### config.mk
export PLATFORM = ihp-sg13g2
export DESIGN_NAME = pipelined_adder
export DESIGN_NICKNAME = d
export VERILOG_FILES = /design/src/rtl/pipelined_adder.sv
export SDC_FILE = /design/constraint.sdc
export NUM_CORES = 1
export LEC_CHECK = 0
export BUFFER_PORTS_ARGS = -buffer_cell sg13g2_buf_1
export CAP_MARGIN = 0
export CORE_MARGIN = 30
export CORE_UTILIZATION = 52
export DETAILED_ROUTE_END_ITERATION = 10
export HOLD_SLACK_MARGIN = 0.02
export PLACE_DENSITY_LB_ADDON = 0.1
export SETUP_SLACK_MARGIN = 0.02
export SYNTH_ARGS = -nofsm -noshare
export SYNTH_HDL_FRONTEND = slang
export SYNTH_SLANG_ARGS = --single-unit
### constraint.sdc
create_clock -name clk -period 7.6 [get_ports clk]
set_input_delay 1.9 -clock clk [delete_from_list [all_inputs] [get_ports clk]]
set_output_delay 1.9 -clock clk [all_outputs]
set_load 0.005 [all_outputs]
### src/rtl/pipelined_adder.sv
// Chunked, carry-skewed pipelined adder with a valid/ready handshake and a full-pipeline stall.
// Define ADDER_SUB_EN to add a per-operation subtract control (sub port).
module pipelined_adder #(
   parameter int WIDTH  = 64,
   parameter int STAGES = 4
) (
   input  logic             clk,
   input  logic             reset,
   input  logic [WIDTH-1:0] A,
   input  logic [WIDTH-1:0] B,
   input  logic             Cin,
`ifdef ADDER_SUB_EN
   input  logic             sub,
`endif
   input  logic             in_valid,
   output logic             in_ready,
   output logic [WIDTH-1:0] sum,
   output logic             Cout,
   output logic             ovf,
   output logic             out_valid,
   input  logic             out_ready
);

   localparam int CW = WIDTH / STAGES;

   logic             w_advance;
   logic [WIDTH-1:0] w_b_in;
   logic             w_cin_in;
   logic             r_ovf;

`ifdef ADDER_SUB_EN
   // Subtraction is folded in at entry: A + ~B + 1, so later stages only ever add.
   assign w_b_in   = sub ? ~B : B;
   assign w_cin_in = sub | Cin;
`else
   assign w_b_in   = B;
   assign w_cin_in = Cin;
`endif

   genvar gi;
   generate
      for (gi = 0; gi < STAGES; gi++) begin : g_stage
         localparam int UW = WIDTH - (gi + 1) * CW;
         localparam int SW = (gi + 1) * CW;

         logic [CW-1:0] w_a_chunk;
         logic [CW-1:0] w_b_chunk;
         logic          w_cin;
         logic          w_vin;
         logic [CW:0]   w_chunk_sum;
         logic [SW-1:0] w_sum_next;
         logic          r_valid;
         logic          r_carry;
         logic [SW-1:0] r_sum;

         if (gi == 0) begin : g_head
            assign w_a_chunk  = A[CW-1:0];
            assign w_b_chunk  = w_b_in[CW-1:0];
            assign w_cin      = w_cin_in;
            assign w_vin      = in_valid;
            assign w_sum_next = w_chunk_sum[CW-1:0];
         end else begin : g_body
            assign w_a_chunk  = g_stage[gi-1].g_fwd.r_a[CW-1:0];
            assign w_b_chunk  = g_stage[gi-1].g_fwd.r_b[CW-1:0];
            assign w_cin      = g_stage[gi-1].r_carry;
            assign w_vin      = g_stage[gi-1].r_valid;
            assign w_sum_next = {w_chunk_sum[CW-1:0], g_stage[gi-1].r_sum};
         end

         assign w_chunk_sum = {1'b0, w_a_chunk} + {1'b0, w_b_chunk} + {{CW{1'b0}}, w_cin};

         // Data only loads for real operations, so bubbles leave the last result in place.
         always_ff @(posedge clk or posedge reset) begin
            if (reset) begin
               r_valid <= 1'b0;
               r_carry <= 1'b0;
               r_sum   <= '0;
            end else if (w_advance) begin
               r_valid <= w_vin;
               if (w_vin) begin
                  r_carry <= w_chunk_sum[CW];
                  r_sum   <= w_sum_next;
               end
            end
         end

         if (gi < STAGES - 1) begin : g_fwd
            logic [UW-1:0] w_a_up;
            logic [UW-1:0] w_b_up;
            logic [UW-1:0] r_a;
            logic [UW-1:0] r_b;

            if (gi == 0) begin : g_src_in
               assign w_a_up = A[WIDTH-1:CW];
               assign w_b_up = w_b_in[WIDTH-1:CW];
            end else begin : g_src_reg
               assign w_a_up = g_stage[gi-1].g_fwd.r_a[UW+CW-1:CW];
               assign w_b_up = g_stage[gi-1].g_fwd.r_b[UW+CW-1:CW];
            end

            always_ff @(posedge clk or posedge reset) begin
               if (reset) begin
                  r_a <= '0;
                  r_b <= '0;
               end else if (w_advance && w_vin) begin
                  r_a <= w_a_up;
                  r_b <= w_b_up;
               end
            end
         end

         if (gi == STAGES - 1) begin : g_tail
            logic w_ovf;
            // Operand MSBs live in this stage's chunk, so the sign test stays local.
            assign w_ovf = (w_a_chunk[CW-1] == w_b_chunk[CW-1]) &&
                           (w_chunk_sum[CW-1] != w_a_chunk[CW-1]);

            always_ff @(posedge clk or posedge reset) begin
               if (reset) begin
                  r_ovf <= 1'b0;
               end else if (w_advance && w_vin) begin
                  r_ovf <= w_ovf;
               end
            end
         end
      end
   endgenerate

   assign out_valid = g_stage[STAGES-1].r_valid;
   assign sum       = g_stage[STAGES-1].r_sum;
   assign Cout      = g_stage[STAGES-1].r_carry;
   assign ovf       = r_ovf;
   assign w_advance = ~out_valid | out_ready;
   assign in_ready  = w_advance;

endmodule

### ihp-sg13g2_excerpts/config.mk
# Some lines of ihp-sg13g2/config.mk
# The design's config.mk overrides what is set with ?=.
export DONT_USE_CELLS += \
sg13g2_lgcp_1 \
sg13g2_sighold \
sg13g2_slgcp_1 \
sg13g2_dfrbp_2
export CORE_MARGIN ?= 17.5
export PLACE_DENSITY ?= 0.65
export MIN_ROUTING_LAYER    ?= Metal2
export MAX_ROUTING_LAYER    ?= Metal5
### ihp-sg13g2_excerpts/tech.lef
# Some lines of ihp-sg13g2/lef/sg13g2_tech.lef
LAYER Metal1
  TYPE ROUTING ;
  DIRECTION HORIZONTAL ;
  PITCH 0.42 ;
  WIDTH 0.16 ;
END Metal1
LAYER Metal2
  TYPE ROUTING ;
  DIRECTION VERTICAL ;
  PITCH 0.48 ;
  WIDTH 0.20 ;
END Metal2
LAYER Metal3
  TYPE ROUTING ;
  DIRECTION HORIZONTAL ;
  PITCH 0.42 ;
  WIDTH 0.20 ;
END Metal3
LAYER Metal4
  TYPE ROUTING ;
  DIRECTION VERTICAL ;
  PITCH 0.48 ;
  WIDTH 0.20 ;
END Metal4
LAYER Metal5
  TYPE ROUTING ;
  DIRECTION HORIZONTAL ;
  PITCH 0.42 ;
  WIDTH 0.20 ;
END Metal5
# Some lines of ihp-sg13g2/lef/sg13g2_stdcell.lef
SITE CoreSite
  CLASS CORE ;
  SIZE 0.48 BY 3.78 ;
END CoreSite
### ihp-sg13g2_excerpts/setRC.tcl
# Some lines of ihp-sg13g2/setRC.tcl
# kohm/um and pF/um, for estimates until the routed wires are extracted.
set_layer_rc -layer Metal2 -resistance 2.53519E-03 -capacitance 1.69121E-04
set_layer_rc -layer Metal3 -resistance 1.54329E-03 -capacitance 1.82832E-04
set_layer_rc -layer Metal4 -resistance 6.31424E-04 -capacitance 1.66454E-04
set_layer_rc -layer Metal5 -resistance 6.84051E-04 -capacitance 8.57431E-05
set_wire_rc -signal -resistance 2.07259E-03 -capacitance 1.73072E-04
set_wire_rc -clock -resistance 2.48603E-03 -capacitance 1.44812E-04
### ihp-sg13g2_excerpts/cells.lib
/* An excerpt, not the whole library; the values are those that the flow read. It holds, for a
   selection of cell families, the type with the most instances after synthesis of the first run. It
   also covers part of the worst setup path after synthesis of the first run. Delay tables are given
   for some arcs of that path. The other tables are samples, cut to their first index points. Other
   cells, attributes and tables are omitted. */
/* ihp-sg13g2/lib/sg13g2_stdcell_typ_1p20V_25C.lib */
library (sg13g2_stdcell_typ_1p20V_25C) {
  delay_model : table_lookup;
  capacitive_load_unit (1,pf);
  leakage_power_unit : "1pW";
  time_unit : "1ns";
  voltage_unit : "1V";
  nom_temperature : 25;
  nom_voltage : 1.2;
  operating_conditions (sg13g2_stdcell_typ_1p20V_25C) {
    process : 1;
    temperature : 25;
    voltage : 1.2;
  }
  lu_table_template (TIMING_DELAY_7x7ds1) {
    variable_1 : input_net_transition;
    variable_2 : total_output_net_capacitance;
  }
  power_lut_template (passive_POWER_7x1ds1) {
    variable_1 : input_transition_time;
  }
  cell (sg13g2_buf_1) {
    area : 7.2576;
    pin (X) {
      direction : "output";
      function : "A";
      timing () {
        related_pin : "A";
        timing_sense : positive_unate;
        timing_type : combinational;
        cell_fall (TIMING_DELAY_7x7ds1) {
          index_1 ("0.0186, 0.0966, 0.174, 0.3294, 0.6408, 1.263, 2.5074");
          index_2 ("0.001, 0.0234, 0.039, 0.0648, 0.108, 0.18, 0.3");
          values ( \
            "0.0526983, 0.107891, 0.142774, 0.200168, 0.296146, 0.455843, 0.722237", \
            "0.0854813, 0.142136, 0.177085, 0.234525, 0.330515, 0.491617, 0.756459", \
            "0.105421, 0.163464, 0.198522, 0.256115, 0.352066, 0.511884, 0.778005", \
            "0.132725, 0.194589, 0.229552, 0.287209, 0.383192, 0.54323, 0.809102", \
            "0.16867, 0.237272, 0.27227, 0.32979, 0.425438, 0.585066, 0.851331", \
            "0.212305, 0.292907, 0.329177, 0.387075, 0.482603, 0.641712, 0.908017", \
            "0.262584, 0.362418, 0.402889, 0.463657, 0.559591, 0.719389, 0.985341" \
          );
        }
      }
    }
    pin (A) {
      direction : "input";
      capacitance : 0.00226339;
      rise_capacitance : 0.00229273;
      fall_capacitance : 0.00223405;
    }
  }
  cell (sg13g2_dfrbpq_1) {
    area : 48.9888;
    cell_leakage_power : 510.516;
    pin (Q) {
      direction : "output";
      function : "IQ";
    }
    pin (CLK) {
      direction : "input";
      capacitance : 0.00276968;
      rise_capacitance : 0.00296935;
      fall_capacitance : 0.00253673;
      internal_power () {
        rise_power (passive_POWER_7x1ds1) {
          index_1 ("0.0186, 0.0966");
          values ( \
            "0.0110468, 0.0106605" \
          );
        }
      }
    }
    pin (D) {
      direction : "input";
      capacitance : 0.00141962;
      rise_capacitance : 0.00140953;
      fall_capacitance : 0.00142972;
    }
    pin (RESET_B) {
      direction : "input";
      capacitance : 0.00508666;
      rise_capacitance : 0.00509659;
      fall_capacitance : 0.00507838;
    }
    ff (IQ,IQN) {
      clear : "RESET_B'";
      clocked_on : "CLK";
      next_state : "D";
    }
  }
  cell (sg13g2_mux2_1) {
    area : 18.144;
    cell_leakage_power : 246.339;
    pin (X) {
      direction : "output";
      function : "(!S*A0)+(S*A1)";
    }
    pin (A0) {
      direction : "input";
      capacitance : 0.00278055;
      rise_capacitance : 0.00282301;
      fall_capacitance : 0.00273808;
    }
    pin (A1) {
      direction : "input";
      capacitance : 0.00288461;
      rise_capacitance : 0.0029269;
      fall_capacitance : 0.00284232;
    }
    pin (S) {
      direction : "input";
      capacitance : 0.00505031;
      rise_capacitance : 0.00509659;
      fall_capacitance : 0.00500403;
    }
  }
  cell (sg13g2_nand2_1) {
    area : 7.2576;
    cell_leakage_power : 81.2456;
    pin (Y) {
      direction : "output";
      function : "!(A*B)";
    }
    pin (A) {
      direction : "input";
      capacitance : 0.00288593;
      rise_capacitance : 0.00292764;
      fall_capacitance : 0.00284422;
    }
    pin (B) {
      direction : "input";
      capacitance : 0.00297812;
      rise_capacitance : 0.00309603;
      fall_capacitance : 0.0028602;
    }
  }
  cell (sg13g2_nand2b_1) {
    area : 9.072;
    pin (Y) {
      direction : "output";
      function : "!(!A_N*B)";
      timing () {
        related_pin : "A_N";
        timing_sense : positive_unate;
        timing_type : combinational;
        cell_fall (TIMING_DELAY_7x7ds1) {
          index_1 ("0.0186, 0.0966, 0.174, 0.3294, 0.6408, 1.263, 2.5074");
          index_2 ("0.001, 0.0234, 0.039, 0.0648, 0.108, 0.18, 0.3");
          values ( \
            "0.0626503, 0.158686, 0.222765, 0.32854, 0.505194, 0.799829, 1.29049", \
            "0.0948581, 0.191487, 0.25572, 0.361616, 0.538731, 0.83314, 1.32399", \
            "0.11484, 0.211766, 0.276001, 0.381948, 0.558875, 0.853438, 1.34449", \
            "0.142651, 0.240671, 0.305152, 0.411212, 0.588038, 0.882696, 1.37386", \
            "0.179495, 0.280579, 0.34457, 0.450354, 0.627321, 0.922105, 1.41301", \
            "0.224471, 0.333789, 0.397423, 0.502937, 0.67897, 0.973889, 1.46451", \
            "0.27708, 0.403655, 0.467955, 0.573956, 0.750569, 1.04411, 1.53455" \
          );
        }
      }
    }
    pin (A_N) {
      direction : "input";
      capacitance : 0.00224218;
      rise_capacitance : 0.0022721;
      fall_capacitance : 0.00221226;
    }
    pin (B) {
      direction : "input";
      capacitance : 0.00302537;
      rise_capacitance : 0.00314371;
      fall_capacitance : 0.00290704;
    }
  }
  cell (sg13g2_o21ai_1) {
    area : 9.072;
    cell_leakage_power : 126.64;
    pin (Y) {
      direction : "output";
      function : "!((A1+A2)*B1)";
    }
    pin (A1) {
      direction : "input";
      capacitance : 0.00337155;
      rise_capacitance : 0.00346418;
      fall_capacitance : 0.00327892;
    }
    pin (A2) {
      direction : "input";
      capacitance : 0.0033406;
      rise_capacitance : 0.00352754;
      fall_capacitance : 0.00315366;
    }
    pin (B1) {
      direction : "input";
      capacitance : 0.00320963;
      rise_capacitance : 0.00329962;
      fall_capacitance : 0.00311964;
    }
  }
}
### Word-level counts from Yosys, hierarchy flattened

Cells that the tools add are included.

* equality and inequality tests: 2
* reduce and logical (&&, ||, !) cells: 9
* bitwise logic cells: 2
* add/subtract/negate cells: 8

Operators by type and width (number)
* $add 16x16->17: 4
* $add 17x1->17: 4
* $reduce_and 2->1: 4
* $logic_and 1x1->1: 5
* $eq 1x1->1: 1
* $ne 1x1->1: 1
* $not 1->1: 1
* $or 1x1->1: 1

* input port bits: 133
* output and inout port bits: 68
* register bits after elaboration: 361
* logic and storage cells: 40

### Logic depth before layout (Yosys ltp)

Gate-level depths: netlist of the first run.

* depth in word-level cells: 4
* mapped depth: 14
* mapped depth without buffers: 11

### Worst setup path before layout of the first run

OpenSTA, ideal clock, no wires.

* path kind: input-to-output
* start point: input out_ready
* end point: output in_ready
* cell stages on the path: 2
* buffers on the path: 1
* arrival time: 2.142 ns
* path slack: 3.558 ns
* cell sequence: nand2b_1 > buf_1

* longest elaborated chain between the ends: 1

Ends and longest elaborated chain
* start: declaration: RTL line 21 `input logic out_ready`
* $or 1x1->1: RTL line 133 `assign w_advance = ~out_valid | out_ready;`
* end: declaration: RTL line 16 `output logic in_ready,`

Every way passes these cells.

### Final worst setup path of the first run

Ends and elaborated chain as after synthesis.

### The excerpt's cells in the synthesized netlist of the first run

Cells by type
* dfrbpq_1: number 361, area 17685.0 um2
* mux2_1: number 288, area 5225.5 um2
* nand2_1: number 116, area 841.9 um2
* o21ai_1: number 115, area 1043.3 um2
* buf_1: number 69, area 500.8 um2
* nand2b_1: number 16, area 145.2 um2
* types not in the excerpt (29): number 411, area 4611.9 um2
* total: number 1376, area 30053.4 um2

### Cell delays on the worst setup path before layout of the first run

OpenSTA, ideal clock, no wires.

* path kind: input-to-output
* arrival at the input port: 1.9000 ns

Arc by arc
* nand2b_1: arc A_N to Y, edge in and out fall to fall, input slew 0.0000 ns, load 0.0097 pF, arc delay 0.0921 ns
* buf_1: arc A to X, edge in and out fall to fall, input slew 0.0711 ns, load 0.0316 pF, arc delay 0.1494 ns

* arrival time: 2.1415 ns
* required time: 5.7000 ns
* path slack: 3.5585 ns

==> impl_metrics.py, run 1 <==
metrics = {
    "die": {
        "die_y_um": 300,
        "num_io_pins": 201,
        "core.rowCount": 63,
        "n_tap_cell": 0,
        "core_area_um2": 57200,
        "initial_core_util_pct": 52.6,
        "dieArea_um2": 90200,
        "die_w_um": 300,
    },
    "min_path": {
        "whs_endpoint": "sum[53]",
        "min-delay-start": "sum[53]",
        "holdPathStages": 2,
        "hold_path.class": "flop to flop",
    },
    "critical_path": {
        "r2r-end": "g_stage[1].r_carry",
        "slowest_stage": "nand2b_1",
        "crit_chain": "buf_1 > nand2b_1 > buf_1",
        "ff2ff_path_depth": 11,
        "crit_path_end_kind": "primary output",
        "critPathRequiredTime_ps": 5700,
        "timing.rr.start": "g_stage[0].g_fwd.r_a[1]",
        "cp_max_fo": 7,
        "path_class": "input port to primary output",
        "worstPathArrival_ps": 2290,
        "crit_top_cell": "buf_1",
        "worstSetupStartpointType": "input port",
        "max_stage_delay_ps": 210,
        "rrSetupSlack_ps": 5320,
    },
    "placement": {
        "port_buffers": 200,
        "dp_cells": 1611,
        "dp_hpwl_mm": 39.0,
        "place.gp.congestion": 0.518,
    },
    "clock_tree": {
        "cts_tree": "built",
        "clkSlewWorstSetupHoldPaths_ps": 20,
        "root_buffer": "buf_8",
        "hold_buffers": 0,
        "ctsResizeCount": 0,
        "h-tree-depth": 3,
        "clk_latency_ps": 320,
        "clockBufferDepth": 3,
        "cts_setup_buffers": 0,
        "cts_sinks": 361,
        "cts_buffers": 55,
    },
    "synth": {
        "synth_area_leaders": "dfrbpq_1 59%, mux2_1 17%, xnor2_1 4.3%",
        "synthFlopType": "dfrbpq_1",
        "netlist.area_leader.share_pct": 58.8,
        "ys_ff_latch": 361,
        "syn_inst": 1376,
        "mappedNetlistArea_um2": 30100,
        "yosysSeqAreaShare_pct": 58.8,
        "yosysWarnings": 1,
        "synth_cell_type_count": 35,
        "yosysTopAreaCell": "dfrbpq_1",
        "syn_nets": 1509,
        "avgSynthCellArea_um2": 21.8,
    },
    "timing": {
        "hold_violations": 0,
        "maxSlewViolCount": 0,
        "setup_tns_ps": 0,
        "fmax_ghz": 0.239,
        "post-route-period-util_pct": 55.2,
        "relSlewSlack_pct": 83.2,
        "rsz0062_at_grt": "no",
        "drv_fanout": 0,
        "fin_crit_ps": 4190,
        "finClkSkew_ps": 15.6,
        "finalSetupViolCount": 0,
        "worst_pin_slew_ps": 422,
    },
    "detailed_routing": {
        "wl_metal4_um": 667,
        "num_vias": 10300,
        "wl_metal2_mm": 26.6,
        "antenna_left": 0,
        "drt-initial-drc-count": 452,
        "wl_metal3_mm": 21.8,
        "wl_mm": 49.1,
        "routed_via_density": 6.16,
        "route.detailed.drc": 0,
        "drt-pass1-iter-count": 4,
        "wl_per_cell_um": 29.4,
    },
    "power": {
        "p_leak_nw": 1680,
        "vdd_drop_max_uv": 2410,
        "powerDensity_nw_per_um2": 221,
        "total_power_mw": 7.52,
    },
    "layout": {
        "n_antenna_cell": 0,
        "drive_gt1_share_pct": 4.07,
        "final_cells": 1670,
        "utilization_pct": 59.6,
        "nNetsFinal": 1801,
        "area_delta_synth_final_pct": 13.3,
        "fillCellCount": 2812,
    },
    "grt": {
        "grt_max_degree": 9,
        "grt_pass1_vias": 11000,
        "grt_pass1_wl_mm": 74.8,
        "grtUsageTotal_pct": 7.00,
        "grt_overflow": 0,
        "antenna_found_initial": 0,
    },
    "outcome": {
        "status": "completed",
    },
    "flow_run": {
        "max_cap_viol_count": 0,
    },
}
## kinds of logic after synthesis
family / after synthesis / synth area share [%]
AO/OA/AOI/OAI: 194 / 6.40
AND/OR/NAND/NOR: 296 / 8.25
XOR/XNOR: 123 / 5.94
flip-flops: 361 / 58.8
multiplexers: 289 / 17.5
buffers and inverters: 113 / 3.12
## cell usage in the layout (no fill, tap or decap), types with 4 or more instances in the layout
cell type	netlist	routed
a21oi_1	39	39
nor3_1	20	20
mux2_1	288	288
and2_1	18	18
o21ai_1	115	115
nand3b_1	4	4
a221oi_1	16	16
nand2_1	116	116
buf_16	0	49
inv_1	25	25
or2_1	18	18
xor2_1	33	33
nor2_1	59	59
dfrbpq_1	361	361
nand3_1	14	14
a21o_1	12	12
buf_8	5	9
nand4_1	14	14
xnor2_1	90	90
a22oi_1	9	9
nand2b_1	16	16
buf_1	69	323
## cell usage after synthesis, types with 12 or more instances
cell type,count
nand4_1,14
mux2_1,288
dfrbpq_1,361
xnor2_1,90
xor2_1,33
inv_1,25
a21o_1,12
a21oi_1,39
nor3_1,20
buf_1,69
nand2_1,116
nor2_1,59
o21ai_1,115
and2_1,18
or2_1,18
nand2b_1,16
a221oi_1,16
nand3_1,14
## metrics by stage
step	area [µm²]	hold slack (ps)	setup slack, ps
6_report	34000	279	3410
3_3_place_gp	31600	271	3410
3_5_place_dp	31600	276	3410
4_1_cts	34000	283	3410
5_1_grt	34000	292	3390
2_1_floorplan	30100	262	2430
## critical path: cells and delay by family
kind | cells | cell delay [ps]
AND/OR/NAND/NOR | 1 | 210
buffers and inverters | 2 | 190
## worst max-delay path by stage
stage,from,to,slack (ps),depth (start not counted)
4_1_cts,out_ready,in_ready,3410,3
3_3_place_gp,out_ready,in_ready,3410,3
2_1_floorplan,reset,Cout,2430,1
3_5_place_dp,out_ready,in_ready,3410,3
5_1_grt,out_ready,in_ready,3390,3
6_report,out_ready,in_ready,3410,3
## sequential cells by signal, indices dropped and copies added (netlist names)
name,count
g_stage.r_valid,3
g_stage.g_fwd.r_a,96
g_stage.r_carry,3
ovf,1
out_valid,1
g_stage.r_sum,96
g_stage.g_fwd.r_b,96
sum,64
Cout,1
## power breakdown
group,internal (mW),switching [mW]
Clock,1.02,0.525
Combinational,1.03,0.812
Sequential,3.71,0.416
## routing by layer
metal / vias up / global-route usage (%) / share of wire [%]
Metal1: 5638 / - / -
Metal2: 4556 / 17.1 / 54
Metal3: 85 / 11.4 / 44
Metal4: 2 / 0.0662 / 1.4
Metal5: - / 0 / 0.0020
## cell type report
| cell class | count | area, µm² | share of cell area (%) |
|---|---|---|---|
| Sequential cell | 361 | 17700 | 52.0 |
| Multi-Input combinational cell | 902 | 11400 | 33.6 |
| Clock buffer | 58 | 2430 | 7.15 |
| Timing Repair Buffer | 323 | 2340 | 6.89 |
| Inverter | 25 | 138 | 0.405 |
| Clock inverter | 1 | 5.44 | 0.0160 |
No activity file was read; power rests on OpenSTA's default activity.
==> run 2, diff against run 1 <==
--- a/config.mk
+++ b/config.mk
@@ -8,7 +8,7 @@
 export BUFFER_PORTS_ARGS = -buffer_cell sg13g2_buf_1
 export CAP_MARGIN = 0
 export CORE_MARGIN = 30
-export CORE_UTILIZATION = 52
+export CORE_UTILIZATION = 58
 export DETAILED_ROUTE_END_ITERATION = 10
 export HOLD_SLACK_MARGIN = 0.02
 export PLACE_DENSITY_LB_ADDON = 0.1
==> constraint.sdc (replaced) <==
create_clock -name clk -period 4 [get_ports clk]
set_input_delay 1 -clock clk [delete_from_list [all_inputs] [get_ports clk]]
set_output_delay 1 -clock clk [all_outputs]
set_load 0.005 [all_outputs]
==> impl_metrics.py, run 2 (synthesis gave the netlist of run 1 again) <==
metrics = {
    "outcome": {
        "status": "completed",
    },
    "power": {
        "p_switching_mw": 3.39,
        "swShare_pct": 23.6,
        "p_leak_nw": 1350,
        "vdd_drop_max_uv": 6250,
        "power.internal_mw": 10.9,
        "powerDensity_nw_per_um2": 421,
        "pwr-share-clk_pct": 20.5,
        "seqPwrFrac_pct": 54.7,
        "p_comb_share_pct": 24.8,
    },
    "layout": {
        "final_common_cell": "dfrbpq_1",
        "nNetsFinal": 1808,
        "n_antenna_cell": 0,
        "drive_gt1_share_pct": 4.11,
        "area_delta_synth_final_pct": 13.5,
        "finish.instance_area_um2": 34100,
        "final_cell_mix": "361 x dfrbpq_1, 329 x buf_1, 288 x mux2_1",
        "largest_registers": "g_stage.g_fwd.r_a (96), g_stage.g_fwd.r_b (96), g_stage.r_sum (96)",
    },
    "min_path": {
        "hold_path.class": "flop to flop",
    },
    "placement": {
        "placed_cell_area_um2": 31700,
        "port_buffers": 200,
        "place.gp.congestion": 0.521,
        "dp_hpwl_mm": 39.7,
    },
    "timing": {
        "drv_fanout": 0,
        "fin_crit_ps": 2360,
        "finalSetupViolCount": 0,
        "relSlewSlack_pct": 85.1,
        "whs_ps": 280,
        "worst_pin_slew_ps": 374,
        "fmax_ghz": 0.424,
        "setup_tns_ps": 0,
        "hold_violations": 0,
        "maxSlewViolCount": 0,
        "post-route-period-util_pct": 59.0,
        "finClkSkew_ps": 14.0,
        "rsz0062_at_grt": "no",
    },
    "detailed_routing": {
        "wl_metal4_um": 794,
        "route.detailed.drc": 0,
        "highest_layer": "Metal4",
        "wl_per_cell_um": 29.8,
        "wl_metal2_mm": 27.5,
        "wl_mm": 50.0,
        "num_vias": 10400,
        "antenna_left": 0,
        "drt-initial-drc-count": 428,
        "wl_metal3_mm": 21.7,
        "routed_via_density": 6.19,
        "drt-pass1-iter-count": 5,
    },
    "clock_tree": {
        "cts_setup_buffers": 0,
        "h-tree-depth": 3,
        "ctsResizeCount": 0,
        "clk_latency_ps": 330,
        "clkSlewWorstSetupHoldPaths_ps": 20,
        "clockBufferDepth": 3,
        "cts_sinks": 361,
        "cts_buffers": 55,
        "root_buffer": "buf_8",
        "hold_buffers": 0,
        "cts_tree": "built",
    },
    "critical_path": {
        "cp_max_fo": 6,
        "critPathRequiredTime_ps": 3000,
        "crit_path_end_kind": "primary output",
        "worstSetupStartpointType": "input port",
        "path_class": "input port to primary output",
        "worstPathArrival_ps": 1360,
    },
    "die": {
        "die_y_um": 288,
        "initial_core_util_pct": 58.4,
        "num_io_pins": 201,
        "dieArea_um2": 82700,
        "core_area_um2": 51500,
        "core.rowCount": 60,
        "n_tap_cell": 0,
        "die_w_um": 288,
    },
    "grt": {
        "grt_max_degree": 9,
        "grt_pass1_vias": 11000,
        "grt_pass1_wl_mm": 76.0,
        "antenna_found_initial": 0,
        "grt_overflow": 0,
        "grtUsageTotal_pct": 7.85,
    },
    "flow_run": {
        "max_cap_viol_count": 0,
    },
}
-- run 2: cell count changes in the layout (fill, tap and decap cells not counted), sizes merged --
| cell | delta |
|---|---|
| buf | +7 |
-- run 2: metal layers --
layer | vias to the layer above | GRT usage, %
Metal1 | 5649 | -
Metal3 | 119 | 12.3
Metal4 | 0 | 0.0209
Metal5 | - | 0
Metal2 | 4620 | 19.8
-- run 2: area by class of cell --
type	instances	area, µm²
timing repair buffer	330	2400
inverter	25	142
multi-input combinational	902	11400
clock inverter	1	5.44
fill	2297	17400
clock buffer	58	2430
sequential	361	17700
-- run 2: worst paths after layout --
path	start	end	slack, ps	cells after the start
max	out_ready	in_ready	1640	3
min	g_stage[1].r_sum[18]	g_stage[1].r_sum[18]	280	2
max reg2reg	g_stage[2].g_fwd.r_b[0]	sum[63]	1800	11
min reg2reg	g_stage[1].r_sum[18]	g_stage[1].r_sum[18]	280	2
max in group asynchronous	reset	g_stage[0].g_fwd.r_b[40]	1980	6
min in group asynchronous	reset	g_stage[0].g_fwd.r_a[10]	930	2
-- run 2: power groups by stage --
stage / logic, mW / clock network (mW) / registers (mW)
6_report: 3.55 / 2.94 / 7.85
2_1_floorplan: 3.04 / 0 / 7.54
3_3_place_gp: 3.50 / 0 / 7.89
5_1_grt: 3.92 / 3.08 / 8.02
3_5_place_dp: 3.58 / 0 / 7.92
4_1_cts: 3.59 / 2.96 / 7.89
-- run 2: through the flow --
stage / setup slack, ps / total power [mW] / util (%) / cells
after global placement: 1450 / 11.4 / 61.5 / 1618
after CTS: 1610 / 14.4 / 66.2 / 1677
final: 1640 / 14.3 / 66.2 / 1677
after global routing: 1530 / 15.0 / 66.2 / 1677
after detailed placement: 1380 / 11.5 / 61.5 / 1618
after floorplan: 1230 / 10.6 / - / 1376
-- run 2: worst max-delay path, cell delays in order --
cell,delay (ps)
buf_1,50
nand2b_1,180
buf_1,130
